### config.mk
export PLATFORM = ihp-sg13g2
export DESIGN_NAME = divider_flat
export DESIGN_NICKNAME = d
export VERILOG_FILES = /design/src/rtl/divider_if.sv /design/src/rtl/divider.sv /design/src/flat_wrapper.sv
export SDC_FILE = /design/constraint.sdc
export NUM_CORES = 1
export LEC_CHECK = 0
export BUFFER_PORTS_ARGS = -buffer_cell sg13g2_buf_2
export CORE_UTILIZATION = 30
export CTS_CLUSTER_SIZE = 5
export DETAILED_ROUTE_END_ITERATION = 10
export GPL_ROUTABILITY_DRIVEN = 0
export PLACE_DENSITY = 0.46
export SETUP_SLACK_MARGIN = 0.15
export SLEW_MARGIN = 15
export SYNTH_ARGS = -nofsm -noshare
export SYNTH_HDL_FRONTEND = slang
export SYNTH_SLANG_ARGS = --single-unit
### constraint.sdc
create_clock -name clk -period 2 [get_ports clk]
set_input_delay 0 -clock clk [delete_from_list [all_inputs] [get_ports clk]]
set_output_delay 0 -clock clk [all_outputs]
set_load 0.02 [all_outputs]
### src/rtl/divider_if.sv
// Operand/result handshake bundle for the iterative divider.
// Handshake rule for both channels: a transfer happens on a rising clk edge
// where valid and ready are both high; the source holds valid (and its data)
// until that edge, and the sink may raise or drop ready at any time.
interface divider_if #(
   parameter int DIVIDEND_WIDTH = 32,
   parameter int DIVISOR_WIDTH  = 16
);
   logic                      valid_i;
   logic                      ready_o;
   logic [DIVIDEND_WIDTH-1:0] dividend_i;
   logic [DIVISOR_WIDTH-1:0]  divisor_i;
   logic                      valid_o;
   logic                      ready_i;
   logic [DIVIDEND_WIDTH-1:0] quotient_o;
   logic [DIVISOR_WIDTH-1:0]  remainder_o;
   logic                      div_by_zero_o;

   modport slave (
      input  valid_i, dividend_i, divisor_i, ready_i,
      output ready_o, valid_o, quotient_o, remainder_o, div_by_zero_o
   );

   modport master (
      output valid_i, dividend_i, divisor_i, ready_i,
      input  ready_o, valid_o, quotient_o, remainder_o, div_by_zero_o
   );
endinterface

### src/rtl/divider.sv
// Iterative restoring divider, one quotient bit per clock, MSB first.
// Optional signed mode: define DIVIDER_SIGNED_DIV_EN to accept two's
// complement operands (truncating division, remainder follows dividend sign).
// dbg_state_o exposes the FSM state: 0 IDLE, 1 RUN, 2 DONE, 3 FIX.
module divider #(
   parameter int DIVIDEND_WIDTH = 32,
   parameter int DIVISOR_WIDTH  = 16
) (
   input  logic       clk,
   input  logic       rst,
   divider_if.slave   bus,
   output logic [1:0] dbg_state_o
);
   localparam int DW = DIVIDEND_WIDTH;
   localparam int SW = DIVISOR_WIDTH;
   localparam int CW = (DW > 2) ? $clog2(DW) : 1;

   typedef enum logic [1:0] {
      S_IDLE = 2'd0,
      S_RUN  = 2'd1,
      S_DONE = 2'd2
`ifdef DIVIDER_SIGNED_DIV_EN
      , S_FIX = 2'd3
`endif
   } state_t;

   state_t          state_q, state_d;
   logic [DW-1:0]   work_q;      // dividend bits shifting out, quotient bits shifting in
   logic [SW-1:0]   dsr_q;       // divisor (magnitude in signed mode)
   logic [SW-1:0]   prem_q;      // partial remainder, always < dsr_q between steps
   logic [CW-1:0]   cnt_q;
   logic [DW-1:0]   quo_q;
   logic [SW-1:0]   rem_q;
   logic            dbz_q;

   logic            accept;
   logic            div_zero;
   logic [SW:0]     shifted;
   logic [SW:0]     trial;
   logic            take;
   logic [SW-1:0]   prem_nxt;
   logic [DW-1:0]   work_nxt;
   logic [DW-1:0]   dvd_load;
   logic [SW-1:0]   dsr_load;

`ifdef DIVIDER_SIGNED_DIV_EN
   logic            neg_quo_q;   // operand signs differ
   logic            neg_rem_q;   // dividend negative
   // Magnitudes; the most-negative value maps onto itself, which reads
   // correctly as an unsigned magnitude.
   assign dvd_load = bus.dividend_i[DW-1] ? -bus.dividend_i : bus.dividend_i;
   assign dsr_load = bus.divisor_i[SW-1]  ? -bus.divisor_i  : bus.divisor_i;
`else
   assign dvd_load = bus.dividend_i;
   assign dsr_load = bus.divisor_i;
`endif

   assign accept   = bus.valid_i && (state_q == S_IDLE);
   assign div_zero = (bus.divisor_i == '0);

   // One restoring step: the SW+1 bit trial subtract can never overflow.
   always_comb begin
      shifted  = {prem_q, work_q[DW-1]};
      trial    = shifted - {1'b0, dsr_q};
      take     = ~trial[SW];
      prem_nxt = take ? trial[SW-1:0] : shifted[SW-1:0];
      work_nxt = {work_q[DW-2:0], take};
   end

   // State register.
   always_ff @(posedge clk) begin
      if (rst) state_q <= S_IDLE;
      else     state_q <= state_d;
   end

   // Next-state logic.
   always_comb begin
      state_d = state_q;
      case (state_q)
         S_IDLE: if (accept) state_d = div_zero ? S_DONE : S_RUN;
`ifdef DIVIDER_SIGNED_DIV_EN
         S_RUN:  if (cnt_q == '0) state_d = S_FIX;
         S_FIX:  state_d = S_DONE;
`else
         S_RUN:  if (cnt_q == '0) state_d = S_DONE;
`endif
         S_DONE: if (bus.ready_i) state_d = S_IDLE;
         default: state_d = S_IDLE;
      endcase
   end

   // Datapath: operand capture, iteration, result capture and sign fix-up.
   always_ff @(posedge clk) begin
      if (rst) begin
         work_q <= '0;
         dsr_q  <= '0;
         prem_q <= '0;
         cnt_q  <= '0;
         quo_q  <= '0;
         rem_q  <= '0;
         dbz_q  <= 1'b0;
`ifdef DIVIDER_SIGNED_DIV_EN
         neg_quo_q <= 1'b0;
         neg_rem_q <= 1'b0;
`endif
      end else begin
         case (state_q)
            S_IDLE: begin
               if (accept) begin
                  work_q <= dvd_load;
                  dsr_q  <= dsr_load;
                  prem_q <= '0;
                  cnt_q  <= CW'(DW - 1);
`ifdef DIVIDER_SIGNED_DIV_EN
                  neg_quo_q <= bus.dividend_i[DW-1] ^ bus.divisor_i[SW-1];
                  neg_rem_q <= bus.dividend_i[DW-1];
`endif
                  if (div_zero) begin
                     quo_q <= '1;
                     rem_q <= bus.dividend_i[SW-1:0];
                     dbz_q <= 1'b1;
                  end else begin
                     dbz_q <= 1'b0;
                  end
               end
            end
            S_RUN: begin
               work_q <= work_nxt;
               prem_q <= prem_nxt;
               if (cnt_q == '0) begin
                  quo_q <= work_nxt;
                  rem_q <= prem_nxt;
               end else begin
                  cnt_q <= cnt_q - CW'(1);
               end
            end
`ifdef DIVIDER_SIGNED_DIV_EN
            S_FIX: begin
               if (neg_quo_q) quo_q <= -quo_q;
               if (neg_rem_q) rem_q <= -rem_q;
            end
`endif
            default: ;
         endcase
      end
   end

   assign bus.ready_o       = (state_q == S_IDLE);
   assign bus.valid_o       = (state_q == S_DONE);
   assign bus.quotient_o    = quo_q;
   assign bus.remainder_o   = rem_q;
   assign bus.div_by_zero_o = dbz_q;
   assign dbg_state_o       = state_q;
endmodule

### src/flat_wrapper.sv
// flat-port wrapper written by rule: the top's interface ports become plain ports
module divider_flat 
#(
   parameter int DIVIDEND_WIDTH = 32,
   parameter int DIVISOR_WIDTH  = 16
)
  (clk, rst, dbg_state_o, bus_valid_i, bus_dividend_i, bus_divisor_i, bus_ready_i, bus_ready_o, bus_valid_o, bus_quotient_o, bus_remainder_o, bus_div_by_zero_o);
  divider_if #(.DIVIDEND_WIDTH(DIVIDEND_WIDTH), .DIVISOR_WIDTH(DIVISOR_WIDTH)) bus_i ();
  input  logic clk;
  input  logic rst;
  output logic [1:0] dbg_state_o;
  input wire logic [$bits(bus_i.valid_i)-1:0] bus_valid_i;
  input wire logic [$bits(bus_i.dividend_i)-1:0] bus_dividend_i;
  input wire logic [$bits(bus_i.divisor_i)-1:0] bus_divisor_i;
  input wire logic [$bits(bus_i.ready_i)-1:0] bus_ready_i;
  output wire logic [$bits(bus_i.ready_o)-1:0] bus_ready_o;
  output wire logic [$bits(bus_i.valid_o)-1:0] bus_valid_o;
  output wire logic [$bits(bus_i.quotient_o)-1:0] bus_quotient_o;
  output wire logic [$bits(bus_i.remainder_o)-1:0] bus_remainder_o;
  output wire logic [$bits(bus_i.div_by_zero_o)-1:0] bus_div_by_zero_o;
  assign bus_i.valid_i = bus_valid_i;
  assign bus_i.dividend_i = bus_dividend_i;
  assign bus_i.divisor_i = bus_divisor_i;
  assign bus_i.ready_i = bus_ready_i;
  assign bus_ready_o = bus_i.ready_o;
  assign bus_valid_o = bus_i.valid_o;
  assign bus_quotient_o = bus_i.quotient_o;
  assign bus_remainder_o = bus_i.remainder_o;
  assign bus_div_by_zero_o = bus_i.div_by_zero_o;
  divider #(.DIVIDEND_WIDTH(DIVIDEND_WIDTH), .DIVISOR_WIDTH(DIVISOR_WIDTH)) u_core (.clk(clk), .rst(rst), .bus(bus_i), .dbg_state_o(dbg_state_o));
endmodule
# After elaboration in Yosys (flattened, before gate mapping)
# Cells that the tools add are included.
op_classes:
  n_addsub: 2
  n_eq_ne: 7
  muxes: 22
  bitwise: 1
  reduce_logical: 10
ops:
  columns: ["operator", "count"]
  rows:
  - ["32-bit 2-to-1 mux", 4]
  - ["32-bit case mux with 2 select lines", 2]
  - ["16-bit 2-to-1 mux", 5]
  - ["16-bit case mux with 2 select lines", 2]
  - ["17-bit by 16-bit subtractor with 17-bit output", 1]
  - ["16-bit zero test", 1]
  - ["5-bit 2-to-1 mux", 2]
  - ["5-bit case mux with 2 select lines", 1]
  - ["2-bit 2-to-1 mux", 4]
  - ["2-bit by 1-bit != test with 1-bit output (second input constant)", 3]
  - ["2-bit case mux with 3 select lines", 1]
  - ["3-bit AND reduction", 2]
  - ["5-bit zero test", 1]
  - ["5-bit by 1-bit subtractor with 5-bit output (second input constant)", 1]
  - ["2-bit != test (second input constant)", 2]
  - ["2-bit AND reduction", 2]
  - ["4-bit AND reduction", 1]
  - ["2-bit by 1-bit == test with 1-bit output (second input constant)", 1]
  - ["2-bit == test (second input constant)", 1]
  - ["2-bit zero test", 1]
  - ["2-bit nonzero test", 1]
  - ["1-bit logical AND", 1]
  - ["1-bit 2-to-1 mux", 1]
  - ["1-bit inverter", 1]
totals:
  register_bits: 120
  input_bits: 52
  out_inout_bits: 53
  wordCells: 50

# Longest topological paths before layout
# Gate-level depths: netlist of the first run.
logic_depth:
  depth_word: 4
  ltp_mapped: 13

# Worst setup path after synthesis of the first run
# OpenSTA, ideal clock, no wires.
synth_path:
  path_type: "register to register"
  start: "register u_core.prem_q[10]"
  end: "register u_core.rem_q[15], in the netlist u_core.bus.remainder_o[15]"
  t_arrival_ns: 1.656
  required_time_ns: 1.874
  setup_slack_ns: 0.217
  stages_incl_launch_ff: 13
  synth_period_minus_slack_ns: 1.783
  path_cell_list: "dfrbpq_1 > buf_8 > nand2b_2 > a221oi_1 > o21ai_1 > a221oi_1 > mux2_1 > inv_1 > nand4_1 > buf_4 > a221oi_1 > mux2_1 > o21ai_1"
synth_between:
  elab_chain_cells: 4
synth_lines:
  columns: ["element", "line_no", "source"]
  rows:
  - ["start: declaration", "divider.sv:30", "logic [SW-1:0] prem_q;"]
  - ["start signal: assignment", "divider.sv:129", "prem_q <= prem_nxt;"]
  - ["17-bit by 16-bit subtractor with 17-bit output", "divider.sv:64", "trial = shifted - {1'b0, dsr_q};"]
  - ["16-bit 2-to-1 mux", "divider.sv:66", "prem_nxt = take ? trial[SW-1:0] : shifted[SW-1:0];"]
  - ["16-bit 2-to-1 mux", "divider.sv:130", "if (cnt_q == '0) begin"]
  - ["16-bit case mux with 2 select lines", "divider.sv:107", "case (state_q)"]
  - ["end signal: assignment", "divider.sv:120", "rem_q <= bus.dividend_i[SW-1:0];"]
  - ["end signal: assignment", "divider.sv:132", "rem_q <= prem_nxt;"]
  - ["end: declaration", "divider.sv:33", "logic [SW-1:0] rem_q;"]
# Every way passes these cells. The select of a mux whose other input is x is not followed.
# A chain may end at the register's enable or synchronous reset.

# Worst setup path after layout of the first run
layout_path:
  start: "register u_core.prem_q[10]"
  end: "register u_core.prem_q[3]"
layout_between:
  elab_chain_cells: 3
layout_lines:
  columns: ["element", "line_no"]
  rows:
  - ["17-bit by 16-bit subtractor with 17-bit output", "divider.sv:64"]
  - ["16-bit 2-to-1 mux", "divider.sv:66"]
  - ["16-bit case mux with 2 select lines", "divider.sv:107"]
# Every way passes these cells.

==> summary.md, run 1 <==
| Metric | Value |
|---|---|
| Reg clk slew, reported paths | `~0.03 ns` |
| HP Class | `in -> reg` |
| Synth area leaders | `dfrbpq_1 (46%), a21oi_1 (11%), nand2_1 (7.5%), nor3_1 (5.3%), o21ai_1 (4.8%)` |
| CTS tree | `built` |
| RSZ-0062 raised after global routing | `yes` |
| Part of the Yosys area used for sequential elements | `between 40 and 50%` |
| Min Clock Period, post-route | `1.84 ns` |
| Max-slew violation count | `0` |
| Crit Path Category | `reg -> reg` |
| Vias in the first global route | `about 7300` |
| Die Span Y | `241 um` |
| Crit path buffers/inverters | `3` |
| CTS max path bufs | `3` |
| Flop-to-flop setup slack | `approximately 0.16 ns` |
| CP Max Fanout | `7` |
| Hold violation count in the final report | `0` |
| Ports | `~110` |
| Relative slew margins | `approximately four fifths` |
| ANT cells | `0` |
| Pleak | `between 1500 and 2000 nW` |
| Avg Inst Size Synth | `approximately 14 um^2` |
| Most frequent cells in the layout | `a21oi_1 (140), nand2_1 (130), tiehi (120)` |
| Crit-path cells | `nand2b_2, a221oi_1, o21ai_1, a221oi_1, mux2_1, inv_2, and4_2, buf_8, buf_1, a21oi_2, o21ai_1, a21oi_1` |
| FMAX | `between 0.5 and 0.6 GHz` |
| Peak VDD IR | `roughly 13000 uV` |
| Critical Path Max Stage Delay | `0.21 ns` |
| Fin crit share | `92.0%` |
| Largest net degree at the start of global routing | `17` |
| Drt via density | `between 5 and 6` |
| Hold_ws | `between 0.15 and 0.2 ns` |
| Routed WL per cell | `between 20 and 25 um` |
| First-pass DRT Iterations | `4` |
| Drt total wl | `~32000 um` |
| Crit path max-delay family | `compound AO/OA/AOI/OAI gates` |
| Antenna violations before repair | `0` |
| Clock sink count | `120` |
| First-pass GRT wire length | `48800 um` |
| Status | `finished with violations` |
| # DRC | `0` |
| CTS buffer count | `49` |
| Mapped Area | `roughly 13000 um^2` |
| PwrDens | `around 570 nW/um^2` |
| Setup Skew | `between 0.008 and 0.009 ns` |
| Finish-stage setup viols | `0` |
| Netlist cell types | `36` |
| Ys Warns | `1` |
| Die footprint | `about 58000 um^2` |
| HPWL Detailed | `24800 um` |
| Total track usage | `under 10%` |
| Max-fanout violation count | `1` |
| Layout cell share with drive strength beyond 1 | `between 10% and 20%` |
| Fin nets | `approximately 1300` |
| Iter 0 DRT Violations | `approximately 350` |
| Area leader, netlist | `dfrbpq_1` |
| Crit. End Element | `register` |
| Mapped Cells | `about 880` |
| Ys flop type | `dfrbpq_1` |
| Dpl cells | `approximately 1100` |
| Post-route ant nets | `0` |
| CTS root buf | `buf_8` |
| Worst EP required | `2.23 ns` |
| Post-synth top area share | `46.1%` |
| Seq cells post-synth | `between 100 and 150` |
| H-tree Lvls | `5` |
| Worst setup SP type | `register` |
| Worst-Margin Slew | `0.506 ns` |
| Max Cap Viol | `0` |
| Worst EP arrival | `about 2.1 ns` |
| Setup TNS | `0 ns` |
| Row cnt | `54` |
| Vias | `6918` |
| Worst-Skew Late Latency | `0.37 ns` |
| Area Growth Syn to Fin | `37.5%` |
| Die X | `approximately 240 um` |
| Initial Utilization | `30.4%` |
| Most common cell after layout, fill and taps aside | `a21oi_1` |
| Port Buf Inserts | `approximately 100` |
| Final Power | `0.00994 W` |
| Slowest-stage cell, CP | `a221oi_1` |
| Failing checks | `max-fanout violations` |
| Non-filler instance count after layout | `about 1300` |
| Grt ovf | `0` |
| # Taps | `0` |
| Core box area | `42000 um^2` |
==> sequential cells by signal, summed over array words and instances, names as in the netlist <==
register                  flops
u_core.dsr_q                 16
u_core.bus.div_by_zero_o      1
u_core.bus.remainder_o       16
u_core.bus.quotient_o        32
u_core.prem_q                16
u_core.work_q                32
u_core.cnt_q                  5
u_core.dbg_state_o            2
==> stage by stage <==
stage,cell area (um^2),setup slack [ns],utilization (%)
finish,17500,0.161,41.7
global route,17500,0.0461,41.7
CTS,17300,0.152,41.2
detailed placement,14800,0.0579,35.2
global placement,14800,0.0461,35.2
floorplan,13600,0.217,-
==> per-layer routing <==
metal	vias up	wire, um	global-route usage [%]
Metal5	-	0	0
Metal4	0	325	0.0525
Metal3	70	14200	12.0
Metal2	3067	17300	17.7
Metal1	3781	-	-
==> report_power, final <==
group          internal [W]  switching [W]  total, W
sequential          0.00382       0.000195   0.00402
combinational       0.00111        0.00146   0.00257
clock               0.00238       0.000974   0.00335
total               0.00731        0.00262   0.00994
==> synthesized netlist by cell type, types with 8 or more instances <==
cell type	number
a21oi_1	149
nand2_1	132
dfrbpq_1	120
nor2_1	82
nor3_1	74
o21ai_1	68
buf_1	57
inv_1	23
nand2b_1	20
and3_1	14
nor2b_1	13
and2_1	12
nand3_1	10
xnor2_1	10
a21o_1	9
nand4_1	9
nor4_1	9
a221oi_1	8
or2_1	8
==> worst paths after layout <==
check | end | from | cells past startpoint
setup / recovery | u_core.prem_q[3] | u_core.prem_q[10] | 12
setup reg to reg | u_core.prem_q[3] | u_core.prem_q[10] | 12
hold reg to reg | u_core.bus.remainder_o[15] | u_core.bus.remainder_o[15] | 2
hold / removal | u_core.dsr_q[10] | bus_divisor_i[10] | 4
==> cell type report <==
type | count | area, um^2
clock buffers | 49 | 1500
clock inverters | 8 | 43.5
fillers | 2714 | 24500
inverters | 25 | 143
multi-input cells | 662 | 6140
flip-flops and latches | 120 | 5890
tie cells | 120 | 871
repair buffers | 292 | 2950
==> worst reg2reg max path, delay by kind of cell (launching register included) <==
kind                   cells  stage delay (ns)
AOI/OAI and AO/OA          6             0.77
and+or+nand+nor            2             0.30
buffers and inverters      3             0.22
muxes                      1             0.21
DFF                        1             0.19
==> cells by family after synthesis <==
| group | share of synthesized area, % |
|---|---|
| flip-flops | 46.1 |
| multiplexers | 0.853 |
| AO/OA/AOI/OAI | 18.4 |
| buffers and inverters | 6.61 |
| AND/OR/NAND/NOR | 26.4 |
| other | 0.0569 |
| XOR/XNOR | 1.59 |
==> repair_timing <==
item                                   CTS  global route
gates resized for setup                 12            29
pin swaps                                9            38
setup buffers                            8            14
hold buffers                            51             0
endpoints found under the hold margin   70             0
setup endpoints to repair               24            32
Power figures use the tool's default switching activity.
==> inputs of run 2 (changes only) <==
==> constraint.sdc (replaced) <==
create_clock -name clk -period 2.2 [get_ports clk]
set_input_delay 0 -clock clk [delete_from_list [all_inputs] [get_ports clk]]
set_output_delay 0 -clock clk [all_outputs]
set_load 0.02 [all_outputs]
==> run 2 against run 1 <==
The run still ends with max-fanout violations unresolved. Non-clock buffer count fell by 36. Design area fell by 2.7%. Critical path depth fell by 1. Flip-flop and latch count did not move. Worst hold slack improved by 0.0021 ns. Combinational power fell by 19%. Global-route usage fell by 0.060 points. Count of clock-buffer cells in the layout did not move. Die area did not move. Via count fell by 1.5%. Largest power group unchanged. Highest routed layer unchanged.
==> summary.md, run 2 (synthesized netlist as in run 1, its figures left out) <==
| Metric | Value |
|---|---|
| FF/Latch Area | `5890 um^2` |
| Largest net degree at the start of global routing | `17` |
| H-tree Lvls | `5` |
| Fin crit share | `between 80% and 90%` |
| Setup Skew | `approximately 0.0064 ns` |
| Crit Path Category | `reg -> reg` |
| Relative slew margins | `between 80% and 90%` |
| Initial Utilization | `~30%` |
| # DRC | `0` |
| Flop pwr share | `a little over two fifths` |
| Core box area | `between 40000 and 50000 um^2` |
| Area of the multi-input gates | `around 6000 um^2` |
| FMAX | `roughly 0.53 GHz` |
| Hold_sp | `bus_divisor_i[12]` |
| Failing checks | `max-fanout violations` |
| Worst-Margin Slew | `0.305 ns` |
| Most frequent cells in the layout | `a21oi_1 (149), nand2_1 (132), tiehi (120)` |
| CP Max Fanout | `8` |
| Status | `finished with violations` |
| Fin nets | `roughly 1300` |
| Vias in the first global route | `around 7400` |
| CP startpoint | `u_core.prem_q[10]` |
| ANT cells | `0` |
| First-pass DRT Iterations | `4` |
| Post-route ant nets | `0` |
| Port Buf Inserts | `between 100 and 150` |
| Worst EP required | `2.44 ns` |
| Pre-CTS setup slack | `about 0.09 ns` |
| Non-filler instance count after layout | `about 1200` |
| Crit path max-delay family | `compound AO/OA/AOI/OAI gates` |
| Row cnt | `54` |
| Ports | `approximately 110` |
| Die footprint | `around 58000 um^2` |
| Die Span Y | `around 240 um` |
| Hold violation count in the final report | `0` |
| Drt total wl | `between 30000 and 40000 um` |
| Max-fanout violation count | `1` |
| Clock sink count | `120` |
| Grt ovf | `0` |
| Crit. End Element | `register` |
| HPWL Detailed | `between 20000 and 25000 um` |
| Critical Path Max Stage Delay | `0.21 ns` |
| Logic pwr share | `23.5%` |
| Layout cell share with drive strength beyond 1 | `~16%` |
| CTS buffer count | `between 40 and 50` |
| Crit path buffers/inverters | `2` |
| Pleak | `~1600 nW` |
| Max-slew violation count | `0` |
| Routed WL per cell | `between 20 and 30 um` |
| Slowest-stage cell, CP | `a221oi_1` |
| Most common cell after layout, fill and taps aside | `a21oi_1` |
| Total net switching power | `0.00232 W` |
| Vias | `about 6800` |
| Peak VDD IR | `between 7000 and 8000 uV` |
| Layout fillers | `approximately 2700` |
| Max Cap Viol | `0` |
| Min Clock Period, post-route | `between 1.5 and 2 ns` |
| Area Growth Syn to Fin | `33.7%` |
| Crit-path cells | `nand2b_2, a221oi_1, o21ai_1, a221oi_1, mux2_1, inv_1, and4_2, buf_2, a21oi_1, o21ai_1, a21oi_1` |
| Iter 0 DRT Violations | `between 300 and 400` |
| Die X | `around 240 um` |
| Total track usage | `between 7 and 8%` |
| Dpl cells | `1125` |
| Worst EP arrival | `around 2.1 ns` |
| First-pass GRT wire length | `48700 um` |
| CTS tree | `built` |
| Finish-stage setup viols | `0` |
| Worst R2R Start | `u_core.prem_q[10]` |
| Drt via density | `between 5 and 6` |
| Sw Ratio | `between 20% and 30%` |
| Worst-Skew Late Latency | `approximately 0.37 ns` |
| Worst setup SP type | `register` |
| Reg clk slew, reported paths | `roughly 0.03 ns` |
| HP Class | `in -> reg` |
| Clk pwr share | `34.8%` |
| Fin worst setup slack | `between 0.2 and 0.3 ns` |
| CTS root buf | `buf_8` |
| CTS max path bufs | `3` |
| Antenna violations before repair | `0` |
| Setup TNS | `0 ns` |
| RSZ-0062 raised after global routing | `yes` |
| Internal Power | `between 0.006 and 0.007 W` |
| PwrDens | `515 nW/um^2` |
| # Taps | `0` |
run 2: cell types whose count changed in the layout (fill, tap and decap cells not counted), sizes merged:
cell and delta:
dlygate4sd3 +1, buf -37
run 2: repair_timing:
action                                 CTS  global route
setup endpoints to repair               15            31
resized for setup                        1            11
hold buffers                            52             0
endpoints found under the hold margin   76             0
pin swaps                                1             7
setup buffers                            1             5
run 2: metrics by stage:
step	total power, W	cell area (um^2)	hold slack [ns]	utilization (%)
after floorplan	0.00508	13600	0.106	-
after global placement	0.00567	14600	0.184	34.7
after detailed placement	0.00567	14600	0.182	34.7
after CTS	0.00883	17000	0.165	40.4
after global routing	0.00926	17100	0.172	40.6
final	0.00879	17100	0.192	40.6
run 2: layout make-up:
| cell class | instances | share of cell area [%] |
|---|---|---|
| Clock inverter | 8 | 0.255 |
| Multi-Input combinational cell | 662 | 35.4 |
| Timing Repair Buffer | 256 | 15.1 |
| Tie cell | 120 | 5.11 |
| Inverter | 25 | 0.830 |
| Sequential cell | 120 | 34.5 |
| Clock buffer | 49 | 8.82 |
run 2: path summary, 6_finish.rpt:
path	end	slack (ns)	depth (start not counted)
hold reg to reg	u_core.bus.remainder_o[15]	0.28	2
setup / recovery	u_core.bus.remainder_o[11]	0.30	11
hold / removal	u_core.dsr_q[12]	0.19	4
setup reg to reg	u_core.bus.remainder_o[11]	0.30	11
run 2: tightest hold or removal path, cell delays in order:
cell and delay, ns:
dlygate4sd3_1 0.36, buf_2 0.08, nand2_1 0.03, a21oi_1 0.05
run 2: layer usage:
layer	up-vias	track usage [%]	wire, um
Metal5	-	0	0
Metal4	0	0	450
Metal1	3704	-	-
Metal2	3030	17.2	16300
Metal3	82	12.2	14600
run 2: power by group through the flow:
stage	combinational (W)	sequential, W	clock, W
after global routing	0.00233	0.00370	0.00323
final	0.00207	0.00366	0.00306
after floorplan	0.00136	0.00372	0
after detailed placement	0.00198	0.00369	0
after CTS	0.00205	0.00367	0.00311
after global placement	0.00198	0.00369	0
==> inputs of run 3 (changes only) <==
--- a/config.mk
+++ b/config.mk
@@ -7,6 +7,7 @@
 export LEC_CHECK = 0
 export BUFFER_PORTS_ARGS = -buffer_cell sg13g2_buf_2
 export CORE_UTILIZATION = 30
+export CTS_BUF_LIST = sg13g2_buf_8
 export CTS_CLUSTER_SIZE = 5
 export DETAILED_ROUTE_END_ITERATION = 10
 export GPL_ROUTABILITY_DRIVEN = 0
==> run 3 against run 2 <==
The run still ends with max-fanout violations unresolved. Maximum frequency about the same. Final cell count decreased by 0.16%. Core utilization decreased by 0.85 points. Via count unchanged. Die area unchanged. Count of clock-buffer cells in the layout unchanged. Design area decreased by 2.1%. Critical path type unchanged. Critical endpoint is now u_core.bus.remainder_o[9]. Largest cell class unchanged. Highest routed layer unchanged.
==> summary.md, run 3 (synthesized netlist as in run 1, its figures left out) <==
| Metric | Value |
|---|---|
| Status | `finished with violations` |
| Failing checks | `max-fanout violations` |
| Dpl cells | `around 1100` |
| Die X | `241 um` |
| Fin crit share | `between 80% and 90%` |
| Core box area | `42000 um^2` |
| H-tree Lvls | `5` |
| Worst-Skew Late Latency | `0.31 ns` |
| Iter 0 DRT Violations | `257` |
| Finish-stage setup viols | `0` |
| Hold violation count in the final report | `0` |
| Worst setup SP type | `register` |
| Max-fanout violation count | `1` |
| Pleak | `1650 nW` |
| Worst-case reg-to-reg path depth | `11` |
| CTS buffer count | `49` |
| CTS max path bufs | `3` |
| Final Power | `approximately 0.008 W` |
| Placed cell area | `between 10000 and 15000 um^2` |
| Worst EP required | `2.35 ns` |
| Row cnt | `54` |
| Crit Path Category | `reg -> reg` |
| Ports | `105` |
| Relative slew margins | `between 80% and 90%` |
| Setup Skew | `~0.014 ns` |
| Worst-Margin Slew | `between 0.2 and 0.3 ns` |
| Die Span Y | `241 um` |
| HPWL Detailed | `between 20000 and 25000 um` |
| Max-slew violation count | `0` |
| Post-route ant nets | `0` |
| Metal3 WL | `around 15000 um` |
| HP Class | `in -> reg` |
| Pre-CTS setup slack | `slightly below 0.09 ns` |
| Final instance area | `16700 um^2` |
| Setup TNS | `0 ns` |
| Layout cell share with drive strength beyond 1 | `between 10% and 20%` |
| FMAX | `about 0.52 GHz` |
| First-pass GRT wire length | `48600 um` |
| Fin worst setup slack | `slightly below 0.3 ns` |
| Largest net degree at the start of global routing | `17` |
| CTS root buf | `buf_8` |
| PwrDens | `about 500 nW/um^2` |
| Port Buf Inserts | `104` |
| Flop-to-flop setup slack | `0.29 ns` |
| Peak VDD IR | `7290 uV` |
| Clock sink count | `120` |
| Min Clock Period, post-route | `between 1.5 and 2 ns` |
| Area Growth Syn to Fin | `30.9%` |
| CP Max Fanout | `5` |
| Vias | `6816` |
| # Taps | `0` |
| Routed length on Metal2 | `16300 um` |
| Reg clk slew, reported paths | `~0.030 ns` |
| Antenna violations before repair | `0` |
| Most frequent cells in the layout | `a21oi_1 (149), nand2_1 (132), tiehi (120)` |
| # DRC | `0` |
| Routed WL per cell | `between 20 and 30 um` |
| RSZ-0062 raised after global routing | `no` |
| CTS tree | `built` |
| Total track usage | `between 7 and 8%` |
| Die footprint | `58200 um^2` |
| Initial Utilization | `a little under a third` |
| Most common cell after layout, fill and taps aside | `a21oi_1` |
| Worst EP arrival | `2.05 ns` |
| Drt via density | `between 5 and 6` |
| Non-filler instance count after layout | `between 1000 and 1500` |
| Max Cap Viol | `0` |
| Metal4 routed WL | `between 400 and 500 um` |
| Crit. End Element | `register` |
| ANT cells | `0` |
| Fin nets | `1284` |
| Vias in the first global route | `~7400` |
| Worst hold path depth | `5` |
| Drt total wl | `31300 um` |
| First-pass DRT Iterations | `4` |
| Grt ovf | `0` |
-- run 3: layer usage --
layer / share of wire [%] / GRT usage (%) / vias up
Metal1: - / - / 3705
Metal2: 52 / 17.2 / 3045
Metal3: 47 / 12.1 / 66
Metal4: 1.3 / 0.0375 / 0
Metal5: 0 / 0 / -
-- run 3: area by class of cell --
type / count / area (um^2)
Clock buffer: 49 / 1160
Fill cell: 2754 / 25300
Timing Repair Buffer: 254 / 2550
Tie cell: 120 / 871
Multi-Input combinational cell: 662 / 6050
Sequential cell: 120 / 5890
Clock inverter: 8 / 43.5
Inverter: 25 / 142
-- run 3: timing repair --
item | CTS | global route
pin swaps | 1 | 9
gates resized for setup | 1 | 15
hold buffers | 50 | 0
endpoints found under the setup margin | 15 | 30
endpoints found under the hold margin | 62 | 0
setup buffers | 1 | 5
-- run 3: worst max-delay path, cell delays in order, from the launching register on --
cell      delay, ns
dfrbpq_2       0.20
nor2b_1        0.09
a221oi_1       0.21
o21ai_1        0.09
a221oi_1       0.21
mux2_1         0.21
inv_1          0.05
and4_2         0.19
buf_1          0.09
nand4_1        0.11
xor2_1         0.15
o21ai_1        0.16
-- run 3: path summary, 6_finish.rpt --
check / from / to
setup / recovery: u_core.prem_q[9] / u_core.bus.remainder_o[9]
hold reg to reg: u_core.bus.remainder_o[15] / u_core.bus.remainder_o[15]
setup reg to reg: u_core.prem_q[9] / u_core.bus.remainder_o[9]
hold / removal: bus_dividend_i[9] / u_core.work_q[9]
-- run 3: through the flow --
step	util (%)	hold WS (ns)
global route	39.7	0.0189
CTS	39.5	0.00613
global placement	34.7	0.184
detailed placement	34.7	0.182
finish	39.7	0.00664
floorplan	-	0.106
-- run 3: power by group --
| part | switching, W | internal, W | total, W |
|---|---|---|---|
| Sequential | 0.000190 | 0.00347 | 0.00366 |
| Combinational | 0.00124 | 0.000833 | 0.00208 |
| Clock | 0.000812 | 0.00164 | 0.00245 |
| Total | 0.00224 | 0.00594 | 0.00819 |
